==> src/rtl/logic_op_pipe.sv <==
// Bitwise logic unit with an accumulator operand and a small result FIFO.
// Results are computed at acceptance and surface at the FIFO head one cycle later.
module logic_op_pipe #(
  parameter int WIDTH = 32,
  parameter int DEPTH = 2
) (
  input  logic                       clk,
  input  logic                       rst_n,
  input  logic [0:WIDTH-1]           X,
  input  logic [0:WIDTH-1]           Y,
  input  logic [2:0]                 op,
  input  logic                       acc,
  input  logic                       acc_clr,
  input  logic                       in_valid,
  output logic                       in_ready,
  output logic [0:WIDTH-1]           Z,
  output logic                       zero,
  output logic                       out_valid,
  input  logic                       out_ready,
  output logic [$clog2(DEPTH+1)-1:0] count
);

  localparam int PW = (DEPTH > 1) ? $clog2(DEPTH) : 1;
  localparam int CW = $clog2(DEPTH+1);

  typedef struct packed {
    logic             zero;
    logic [0:WIDTH-1] z;
  } entry_t;

  entry_t           r_mem [DEPTH];
  logic [PW-1:0]    r_wptr, r_rptr;
  logic [CW-1:0]    r_count;
  logic [0:WIDTH-1] r_acc;

  logic [0:WIDTH-1] w_b, w_res;
  logic             w_push, w_pop;

  function automatic logic [PW-1:0] ptr_inc(input logic [PW-1:0] p);
    return (p == PW'(DEPTH-1)) ? '0 : p + 1'b1;
  endfunction

  always_comb begin
    w_b   = acc ? r_acc : Y;
    w_res = '0;
    case (op)
      3'b000: w_res = X & w_b;
      3'b001: w_res = X | w_b;
      3'b010: w_res = X ^ w_b;
      3'b011: w_res = ~(X | w_b);
      3'b100: w_res = ~(X & w_b);
      3'b101: w_res = ~(X ^ w_b);
      3'b110: w_res = X & ~w_b;
      default: w_res = X;
    endcase
  end

  // rst_n gates in_ready so nothing is offered as acceptable while in reset.
  assign in_ready  = rst_n && (r_count < CW'(DEPTH));
  assign out_valid = (r_count != '0);
  assign w_push    = in_valid && in_ready;
  assign w_pop     = out_valid && out_ready;
  assign count     = r_count;
  assign Z         = out_valid ? r_mem[r_rptr].z    : '0;
  assign zero      = out_valid ? r_mem[r_rptr].zero : 1'b0;

  // Storage needs no reset: occupancy masks stale entries.
  always_ff @(posedge clk) begin
    if (w_push) r_mem[r_wptr] <= '{zero: (w_res == '0), z: w_res};
  end

  always_ff @(posedge clk or negedge rst_n) begin
    if (!rst_n) begin
      r_wptr  <= '0;
      r_rptr  <= '0;
      r_count <= '0;
      r_acc   <= '0;
    end else begin
      if (w_push) r_wptr <= ptr_inc(r_wptr);
      if (w_pop)  r_rptr <= ptr_inc(r_rptr);
      case ({w_push, w_pop})
        2'b10:   r_count <= r_count + 1'b1;
        2'b01:   r_count <= r_count - 1'b1;
        default: r_count <= r_count;
      endcase
      // An accepted op wins over a clear request in the same cycle.
      if (w_push)       r_acc <= w_res;
      else if (acc_clr) r_acc <= '0;
    end
  end

endmodule
==> config.mk <==
export PLATFORM = ihp-sg13g2
export DESIGN_NAME = logic_op_pipe
export DESIGN_NICKNAME = d
export VERILOG_FILES = /design/src/rtl/logic_op_pipe.sv
export SDC_FILE = /design/constraint.sdc
export NUM_CORES = 1
export LEC_CHECK = 0
export ABC_AREA = 1
export BUFFER_PORTS_ARGS = -buffer_cell sg13g2_buf_2
export CORE_MARGIN = 18
export CORE_UTILIZATION = 45
export CTS_CLUSTER_DIAMETER = 80
export DETAILED_ROUTE_END_ITERATION = 10
export PLACE_DENSITY = 0.66
export SLEW_MARGIN = 15
export SYNTH_ARGS = -nofsm -noshare
export SYNTH_HDL_FRONTEND = slang
export SYNTH_SLANG_ARGS = --single-unit
==> constraint.sdc <==
create_clock -name clk -period 1.6 [get_ports clk]
set_input_delay 0.08 -clock clk [delete_from_list [all_inputs] [get_ports clk]]
set_output_delay 0.08 -clock clk [all_outputs]
set_load 0.005 [all_outputs]
# Word level (Yosys, flattened, before mapping)

Memory sizes are Yosys's and may differ from the RTL's.
Cells that the tools add are included.

Bits in registers: 36
Bits of input ports: 73
Bits in latches: 0
Output and inout bits: 37
RAM bits: 66
Memories kept: 1
ROM bits: 0
Word-level logic and storage cells: 45

Magnitude comparators: 1
Shifts and indexed selects: 0
Multipliers: 0
Divide/modulo/power cells: 0
Bitwise operators: 8
Equality and inequality tests: 8
Reduce and logical (&&, ||, !) cells: 8
Multiplexer cells: 11
$add $sub $neg: 4

Memory list:

| name  | words | bits a word | read ports | clocked after Yosys merged registers in | write ports | line | RTL |
|---|---|---|---|---|---|---|---|
| r_mem | 2     | 33          | 1          | 0                                       | 1           | 31   | `entry_t r_mem [DEPTH];` |

Operators with widths:

| cell                | number |
|---|---|
| $pmux 32 s7         | 1 |
| $mux 32             | 4 |
| $not 32->32         | 4 |
| $and 32x32->32      | 2 |
| $logic_not 32->1    | 1 |
| $or 32x32->32       | 1 |
| $xor 32x32->32      | 1 |
| $eq 3x3->1 const B  | 3 |
| $eq 3x2->1 const B  | 2 |
| $reduce_bool 2->1   | 3 |
| $mux 1              | 5 |
| $pmux 2 s2          | 1 |
| $eq 3x1->1 const B  | 1 |
| $logic_and 1x1->1   | 3 |
| $logic_not 3->1     | 1 |
| $add 1x1->1 const B | 2 |
| $add 2x1->2 const B | 1 |
| $eq 2x1->1 const B  | 1 |
| $eq 2x2->1 const B  | 1 |
| $lt 2x2->1 const B  | 1 |
| $sub 2x1->2 const B | 1 |

# Depth between registers and ports, before layout

Gate-level depths: netlist of the first run.

Word-level depth: 5
Depth in mapped cells: 15
Mapped depth without buffers: 14

# Worst setup path before layout of the first run

Ideal clock, no wire load.

Kind: input-to-reg
Start: input op[2]
End: memory r_mem[1][32] (netlist bit)
Arrival: 1.052 ns
Path buffers: 3
Cell stages on the path: 15
Setup slack: 0.430 ns
Library setup time: 0.117 ns
Cells stage by stage: buf_8 -> inv_4 -> nand3_1 -> buf_8 -> inv_4 -> buf_2 -> o21ai_1 -> nand3_1 -> nor2_2 -> nand2_2 -> nor2_2 -> nand2_2 -> nor2_2 -> nand3_1 -> nand2_1

Cells in the longest elaborated chain, start to end: 3
Elaborated cells on any way between the ends: 9

Ends and longest elaborated chain:

| what                               | line | RTL |
|---|---|---|
| start: declaration                 | 11   | `input logic [2:0] op,` |
| $eq 3x3->1 (tied with other cells) | 46   | `case (op)` |
| $pmux 32 s7 (*)                    | 46   |  |
| $logic_not 32->1 (*)               | 69   | `if (w_push) r_mem[r_wptr] <= '{zero: (w_res == '0), z: w_res};` |
| end: declaration                   | 31   |  |

Every way passes the cells marked *; elsewhere a longest branch is shown, timed or not.

# Worst setup path after layout of the first run

Start: register r_count[1] (netlist: count[1])
End: output Z[10] (netlist bit)

Cells in the longest elaborated chain, start to end: 2

Ends and longest elaborated chain:

| what                     | line | RTL |
|---|---|---|
| start: declaration       | 33   | `logic [CW-1:0] r_count;` |
| start signal: assignment | 82   | `2'b10: r_count <= r_count + 1'b1;` |
| start signal: assignment | 83   | `2'b01: r_count <= r_count - 1'b1;` |
| start signal: assignment | 84   | `default: r_count <= r_count;` |
| $reduce_bool 2->1        | 60   | `assign out_valid = (r_count != '0);` |
| $mux 32                  | 64   | `assign Z = out_valid ? r_mem[r_rptr].z : '0;` |
| end: declaration         | 16   | `output logic [0:WIDTH-1] Z,` |

No other way between the ends.

==> metrics, run 1 <==
clk_skew 0.00591 ns; DRC viols 0; initial DRC count 457; Crit path largest cell delay 0.23 ns; worst vdd ir 7.38 mV; Post-Syn Instances 1151; sw frac 27.3%; Hold Buf Count CTS 0; Clock transition at path regs 0.03 ns; largest net degree at the start of global routing 17; mux contribution to synthesized area 0%; post-CTS resize count 0; DRT antenna net count 0; # port buffers 109; Required @ worst endpoint 1.52 ns; clock root buffer master buf_8; num ports 110; simple-gate share of the synthesized area 39.4%; crit-path cells nor2_1, inv_1, buf_1, o21ai_1, a21oi_1, buf_2; dpl hpwl 26.7 mm; initial antenna violation count 0; Syn Std Cell Area 14000 µm²; Metal4 wire len 1.18 mm; # diodes 0; Die W 212 µm; WHS Path Cells 4; main combinational cell family by area after synthesis simple AND/OR/NAND/NOR gates; Clk Latency, worst-skew pair 0.30 ns; Die Area 45100 µm²; Max H-tree Level 4; Clock Sink Count 102; Metal2 wire length 17.7 mm; Area Overhead vs Synth 19.8%; Hold WS 0.0295 ns; minimum clock period 1.37 ns; GR Overflow Total 0; f_max 728 MHz; Worst Hold Class primary input to register; Die Span Y 212 µm; Flop pwr share 49.4%; share of post-route cells with drive strength above 1 17.4%; vias in the first global route 7717; WL/cell 22.5 µm; startpoint types register; setup repair after global routing missed its margin false; post-route setup TNS 0 ns; final clock period utilization by the worst path 85.8%; first-pass GRT wire length 50.0 mm; critical path class register to output port; drt pass-1 iters 5; final RePlAce weighted congestion 0.511; clock tree from TritonCTS built; Max Cap Viol 0; fin nets 1509; Netlist cell types 23; reg2reg path depth 8; final wirelength 32.5 mm; part of the power in the clock network 22.3%; Core ar. 30500 µm²; Std-Cell Rows 46; CP max FO 8; Initial Utilization 45.8%; failing checks max-fanout violations; vias per cell 5.57; Slew HR 86.0%; CP arrival 1.29 ns; Clock Path Buffers 2; xor and xnor fraction of the mapped netlist area 0.415%; Mapped Avg Cell Area 12.2 µm²; Final setup viols 0; pins over their fanout limit 1; #FFs+latches synth 102; Final Hold Viols 0; LEAKAGE 941 nW; Post-CTS Setup Bufs 0; GRT Util Overall 9.56%; Net Sw Power 2.77 mW; DR WL Metal3 13.5 mm; Final Max Tran Viols 0; Tapcells 0; DR vias 8037; sequential element share of the synthesized area 35.7%; status finished, violations left; slowest CP cell dfrbpq_1; Yosys warnings 1; Compound-Gate Fraction of Synth Area 15.3%; Int Power 7.39 mW; Critical Path Sink Type output port; logic gate share of total power 28.3%; number of CTS-inserted buffers 17; Worst Tran Pin Value 0.352 ns; Power per Cell Area 606 nW/µm²
## layer usage
| metal | part of all wire, % | up-vias | GRT usage (%) |
|---|---|---|---|
| Metal1 | - | 4306 | - |
| Metal4 | 3.6 | 0 | 0.0885 |
| Metal5 | 0 | - | 0 |
| Metal3 | 42 | 183 | 14.4 |
| Metal2 | 55 | 3548 | 24.9 |
## power by group through the flow
stage | registers, mW | logic (mW) | clock network, mW
after floorplan | 4.94 | 1.74 | 0
after detailed placement | 5.06 | 2.91 | 0
final | 5.02 | 2.88 | 2.26
after global routing | 5.09 | 3.28 | 2.40
after CTS | 5.03 | 2.93 | 2.30
after global placement | 5.04 | 2.86 | 0
## cell families after synthesis
kind of cell           count (synthesis)
AND/OR/NAND/NOR                      663
AO/OA/AOI/OAI                        236
other                                  1
XOR/XNOR                               4
flip-flops                           102
buffers and inverters                145
## cell usage after synthesis
cell type / n / area, µm²
buf_16: 4 / 181
nand3_1: 103 / 934
tiehi: 1 / 7.26
nand2b_1: 40 / 363
inv_8: 1 / 18.1
inv_1: 73 / 397
buf_2: 14 / 127
a21oi_1: 35 / 318
buf_8: 7 / 165
nand2_1: 398 / 2890
nand2_2: 52 / 566
inv_4: 2 / 21.8
nor2_1: 10 / 72.6
buf_1: 37 / 269
xnor2_1: 3 / 43.5
nor3_2: 2 / 32.7
nor2_2: 42 / 457
nand3b_1: 14 / 178
buf_4: 7 / 102
xor2_1: 1 / 14.5
nor2b_1: 2 / 18.1
o21ai_1: 201 / 1820
dfrbpq_1: 102 / 5000
## cell usage in the layout, fill, tap and decap left out
cell / n
xnor2_1: 3
buf_16: 16
a21oi_1: 35
inv_4: 2
nand3b_1: 14
xor2_1: 1
nor3_2: 2
nand2_1: 398
nand3_1: 103
nand2b_1: 40
buf_1: 135
nor2_1: 10
nor2b_1: 2
o21ai_1: 201
buf_2: 125
nand2_2: 52
nor2_2: 42
inv_1: 83
dfrbpq_1: 102
buf_8: 10
inv_8: 1
tiehi: 66
buf_4: 1
## flip-flops by register name, summed over array words and instances, names as in the netlist
signal and cells:
count 2, r_acc 32, r_mem 66, r_rptr 1
r_wptr 1
## worst max-delay path, delay by kind of cell, from the launching register on
kind                   cells  cell delay, ns
AOI/OAI and AO/OA          2            0.21
and+or+nand+nor            1            0.08
buffers and inverters      3            0.49
DFF                        1            0.23
## path summary, 6_finish.rpt
| check | start | end | slack, ns |
|---|---|---|---|
| max | count[1] | Z[10] | 0.23 |
| min | out_ready | count[1] | 0.03 |
| max reg2reg | count[1] | r_mem[0][15] | 0.23 |
| min reg2reg | r_mem[0][31] | r_mem[0][31] | 0.29 |
| max in group asynchronous | rst_n | r_acc[0] | 1.08 |
| min in group asynchronous | rst_n | r_acc[10] | 0.21 |
## through the flow
| stage | power (mW) | area, µm² | setup slack (ns) | instances | util, % |
|---|---|---|---|---|---|
| 2_1_floorplan | 6.68 | 14500 | 0.430 | 1216 | - |
| 3_3_place_gp | 7.90 | 16000 | 0.0690 | 1417 | 52.3 |
| 3_5_place_dp | 7.97 | 16000 | 0.0451 | 1417 | 52.3 |
| 4_1_cts | 10.3 | 16800 | 0.193 | 1444 | 54.9 |
| 5_1_grt | 10.8 | 16800 | 0.0575 | 1444 | 54.9 |
| 6_report | 10.2 | 16800 | 0.227 | 1444 | 54.9 |
## cell type report
cell class / instances / area (µm²)
Fill cell: 1855 / 13800
Inverter: 76 / 437
Clock inverter: 10 / 54.4
Clock buffer: 17 / 749
Multi-Input combinational cell: 903 / 7710
Timing Repair Buffer: 270 / 2340
Sequential cell: 102 / 5000
Tie cell: 66 / 479
Power figures use the tool's default switching activity.
==> run 2: changes to the inputs <==
--- a/config.mk
+++ b/config.mk
@@ -12,6 +12,7 @@
 export CTS_CLUSTER_DIAMETER = 80
 export DETAILED_ROUTE_END_ITERATION = 10
 export PLACE_DENSITY = 0.66
+export RECOVER_POWER = 50
 export SLEW_MARGIN = 15
 export SYNTH_ARGS = -nofsm -noshare
 export SYNTH_HDL_FRONTEND = slang
==> run 2 against run 1 <==
Against the previous run: the run still ends with max-fanout violations unresolved; first-iteration DRC count shrank 5.5%; sequential cell count stayed put; count of clock-buffer cells in the layout stayed put; total power decreased by 0.57%; sequential power about the same; sequential share of layout area increased by 0.084 points; wire length about the same.
==> metrics, run 2 (synthesis results as in run 1) <==
Max H-tree Level 4; drt pass-1 iters 5; Worst Hold Class primary input to register; status finished, violations left; failing checks max-fanout violations; Final Hold Viols 0; number of CTS-inserted buffers 17; critical path class register to output port; critical path's most frequent cell buf_1; Initial Utilization 45.8%; Pwr Total 10.1 mW; first-pass GRT wire length 50.0 mm; Worst Tran Pin Value 0.353 ns; final wirelength 32.5 mm; Tapcells 0; startpoint types register; worst vdd ir 7.00 mV; Final Max Tran Viols 0; setup repair after global routing missed its margin false; clock root buffer master buf_8; cell family with most CP delay buffers and inverters; pins over their fanout limit 1; fin nets 1509; clk_skew 0.00608 ns; Hold Buf Count CTS 0; initial antenna violation count 0; Required @ worst endpoint 1.52 ns; Largest register FFs 66; vias in the first global route 7717; post-CTS resize count 0; largest register by flop count r_mem; clock tree from TritonCTS built; Crit path largest cell delay 0.21 ns; largest net degree at the start of global routing 17; Die Span Y 212 µm; Clock Path Buffers 2; Die W 212 µm; GRT Util Overall 9.56%; Critical Path Sink Type output port; Core ar. 30500 µm²; Worst Path Buf+Inv 4; LEAKAGE 941 nW; DRT antenna net count 0; initial DRC count 432; crit-path cells inv_1, buf_1, buf_1, o21ai_1, a21oi_1, buf_2; Slew HR 85.9%; Clock transition at path regs 0.03 ns; fin area 16700 µm²; GR Overflow Total 0; Power per Cell Area 604 nW/µm²; f_max 711 MHz; WL/cell 22.5 µm; dpl hpwl 26.7 mm; Hold WS 0.0293 ns; Final setup viols 0; # diodes 0; slowest CP cell buf_1; final clock period utilization by the worst path 88.0%; crit path launch r_rptr; Hold Path Origin out_ready; num ports 110; post-route setup TNS 0 ns; commonest non-fill, non-tap cell in the layout nand2_1; most frequent cells in the layout nand2_1 (398), o21ai_1 (201), buf_1 (150); vias per cell 5.56; Post-CTS Setup Bufs 0; minimum clock period 1.41 ns; final RePlAce weighted congestion 0.511; DR vias 8026; Std-Cell Rows 46; Clock Sink Count 102; share of post-route cells with drive strength above 1 16.3%; Fillers 1860; Reg2Reg Launch Point count[1]; # port buffers 109; Placed Area 16000 µm²; Clk Latency, worst-skew pair 0.30 ns; Die Area 45100 µm²; Max Cap Viol 0; CP max FO 8; Area Overhead vs Synth 19.5%; CP arrival 1.33 ns; DRC viols 0
run 2: cell count changes in the layout (fill, tap and decap cells not counted):
cell and delta:
buf_2 -13, buf_1 +15, buf_4 -1, buf_8 -1
run 2: cell type report:
type	instances	area, µm²	share of cell area [%]
Multi-Input combinational cell	903	7710	46.1
Sequential cell	102	5000	29.9
Clock buffer	17	749	4.48
Inverter	76	437	2.62
Clock inverter	10	54.4	0.326
Tie cell	66	479	2.86
Timing Repair Buffer	270	2290	13.7
run 2: final timing paths:
| kind | end | slack (ns) | cells after the start |
|---|---|---|---|
| min in group asynchronous | r_acc[10] | 0.27 | 2 |
| hold reg to reg | r_mem[0][31] | 0.29 | 2 |
| setup / recovery | Z[14] | 0.19 | 6 |
| setup reg to reg | r_mem[0][30] | 0.24 | 8 |
| hold / removal | count[1] | 0.03 | 4 |
| max in group asynchronous | r_acc[0] | 1.02 | 3 |
run 2: worst register-to-register path, stage by stage (launching register included):
cell and delay [ns]:
dfrbpq_1 0.22, nor2b_1 0.14, nand2_1 0.07, buf_1 0.18, nor2_1 0.12, inv_1 0.06
buf_1 0.15, buf_1 0.17, o21ai_1 0.12
run 2: routing by layer:
| metal | GRT usage, % | wire, µm | up-vias |
|---|---|---|---|
| Metal3 | 14.4 | 13500 | 188 |
| Metal5 | 0 | 0 | - |
| Metal2 | 24.9 | 17800 | 3530 |
| Metal4 | 0.0885 | 1070 | 0 |
| Metal1 | - | - | 4308 |
run 2: metrics by stage:
stage	utilization [%]	std cells	worst slack (ns)
after global routing	54.7	1444	0.0555
after global placement	52.3	1417	0.0690
after CTS	54.9	1444	0.193
after floorplan	-	1216	0.430
after detailed placement	52.3	1417	0.0451
final	54.7	1444	0.193
run 2: where the power goes:
part | internal [mW] | switching [mW]
Sequential | 4.69 | 0.334
Clock | 1.51 | 0.749
Combinational | 1.13 | 1.69
==> run 3: changes to the inputs <==
--- a/config.mk
+++ b/config.mk
@@ -8,10 +8,10 @@
 export ABC_AREA = 1
 export BUFFER_PORTS_ARGS = -buffer_cell sg13g2_buf_2
 export CORE_MARGIN = 18
-export CORE_UTILIZATION = 45
+export CORE_UTILIZATION = 57
 export CTS_CLUSTER_DIAMETER = 80
 export DETAILED_ROUTE_END_ITERATION = 10
-export PLACE_DENSITY = 0.66
+export PLACE_DENSITY = 0.81
 export RECOVER_POWER = 50
 export SLEW_MARGIN = 15
 export SYNTH_ARGS = -nofsm -noshare
==> constraint.sdc (replaced) <==
create_clock -name clk -period 1.48 [get_ports clk]
set_input_delay 0.074 -clock clk [delete_from_list [all_inputs] [get_ports clk]]
set_output_delay 0.074 -clock clk [all_outputs]
set_load 0.005 [all_outputs]
==> run 3 against run 2 <==
Against the previous run: die area shrank 18%; worst setup slack got worse by 0.057 ns; wire length down 1.3%; largest power group unchanged; cell count fell by 0.42%; total power grew 9.1%; first-iteration DRC count up 45%; the flow still finishes with violations (max-fanout violations); count of clock-buffer cells in the layout did not move; sequential power grew 8.2%; hold slack got worse by 0.0034 ns; sequential cell count stayed put; largest cell class unchanged; via count up 3.7%; register-to-register slack got worse by 0.10 ns.
==> metrics, run 3 (synthesis results as in run 1) <==
Final setup viols 0; Required @ worst endpoint 1.63 ns; cell family with most CP delay buffers and inverters; Area Overhead vs Synth 19.9%; LEAKAGE 548 nW; WHS Path Cells 4; WHS Endpoint count[1]; Critical R2R Capture r_mem[1][32]; Final Max Tran Viols 0; status finished, violations left; Slew HR 83.3%; Post-CTS Setup Bufs 0; share of post-route cells with drive strength above 1 17.9%; post-route setup TNS 0 ns; Clk Latency, worst-skew pair 0.29 ns; f_max 744 MHz; setup repair after global routing missed its margin false; Crit path largest cell delay 0.35 ns; Worst Tran Pin Value 0.419 ns; Worst Hold Class primary input to register; Metal2 wire length 17.2 mm; Max H-tree Level 4; GR Overflow Total 0; # port buffers 109; worst vdd ir 12.6 mV; DR vias 8320; DRT antenna net count 0; Pwr Total 11.0 mW; Die Span Y 193 µm; largest register by flop count r_mem; WL/cell 22.3 µm; Power per Cell Area 657 nW/µm²; clock tree from TritonCTS built; minimum clock period 1.34 ns; DRC viols 0; Die Area 37100 µm²; pins over their fanout limit 1; slowest CP cell dlygate4sd3_1; Setup Slack @ Placement -0.0254 ns; first-pass GRT wire length 49.9 mm; clock root buffer master buf_8; final clock period utilization by the worst path 90.9%; r2r setup slk 0.14 ns; commonest non-fill, non-tap cell in the layout nand2_1; number of CTS-inserted buffers 17; DR WL Metal3 13.0 mm; Fillers 1329; dpl hpwl 25.8 mm; initial antenna violation count 0; Hold Path Origin out_ready; drt pass-1 iters 5; Die W 193 µm; Tapcells 0; fin nets 1503; Final Hold Viols 0; vias in the first global route 7844; critical path class primary input to register; num ports 110; Critical Path Sink Type register; failing checks max-fanout violations; Max Cap Viol 0; critical path's most frequent cell buf_2; initial DRC count 627; startpoint types primary input; vias per cell 5.79; # diodes 0; Reg2Reg Launch Point r_acc[5]; CP arrival 1.50 ns; CP max FO 7; Std-Cell Rows 41; final wirelength 32.0 mm; Clock Path Buffers 2; Clock transition at path regs 0.03 ns; Worst Path Buf+Inv 5; Core ar. 24200 µm²; Clock Sink Count 102; Initial Utilization 57.9%; most frequent cells in the layout nand2_1 (397), o21ai_1 (201), buf_2 (123); Metal4 wire len 1.82 mm; Largest register FFs 66; largest net degree at the start of global routing 17; Final Worst Setup Slack 0.135 ns; clk_skew 0.00302 ns; reg2reg path depth 12; final RePlAce weighted congestion 0.515; GRT Util Overall 11.4%; crit-path cells dlygate4sd3_1, buf_2, nor2b_1, nand2_2, nor2_1, inv_1, buf_2, buf_4, o21ai_1
## run 3: changes by cell type in the layout (fill, tap and decap cells not counted), sizes merged
cell         change
dlygate4sd3      +1
buf              -7
## run 3: worst min-delay path, stage by stage
cell	delay, ns
buf_2	0.05
inv_1	0.05
a21oi_1	0.07
a21oi_1	0.04
## run 3: repair_timing
action / CTS / global route
resized for setup: 0 / 3
endpoints found under the setup margin: 0 / 25
endpoints found under the hold margin: 3 / 0
hold buffers: 1 / 0
## run 3: worst max-delay path by stage
| stage | startpoint | endpoint | slack [ns] | cells past startpoint |
|---|---|---|---|---|
| after floorplan | op[2] | r_mem[1][32] | 0.32 | 15 |
| after global placement | acc | r_mem[1][32] | -0.0005 | 16 |
| after detailed placement | acc | r_mem[1][32] | -0.03 | 14 |
| after CTS | rst_n | r_mem[0][28] | 0.07 | 9 |
| after global routing | rst_n | r_mem[0][28] | 0.005 | 9 |
| final | rst_n | r_mem[0][27] | 0.14 | 9 |
## run 3: power breakdown
group	switching, mW	total [mW]	internal, mW
combinational	1.87	3.14	1.27
clock	0.814	2.45	1.64
sequential	0.361	5.43	5.07
## run 3: routing by layer
metal   vias to the layer above  share of wire, %  GRT usage [%]
Metal1                     4288                 -              -
Metal2                     3727                54           30.4
Metal3                      303                41           16.7
Metal4                        2               5.7         0.0843
Metal5                        -             0.019              0
## run 3: final cells by class
class | instances | area (µm²) | share of cell area, %
tie cells | 66 | 479 | 2.86
clock inverters | 10 | 54.4 | 0.325
repair buffers | 264 | 2350 | 14.0
multi-input cells | 903 | 7710 | 45.9
inverters | 76 | 439 | 2.62
flip-flops and latches | 102 | 5000 | 29.8
clock buffers | 17 | 749 | 4.47
## run 3: stage by stage
stage / utilization [%] / instance area, µm² / hold WS [ns] / std cells
finish: 69.4 / 16800 / 0.0259 / 1438
global route: 69.4 / 16800 / 0.0298 / 1438
CTS: 69.4 / 16800 / 0.0144 / 1438
detailed placement: 66.0 / 16000 / 0.280 / 1410
global placement: 66.0 / 16000 / 0.274 / 1410
floorplan: - / 14500 / 0.171 / 1216
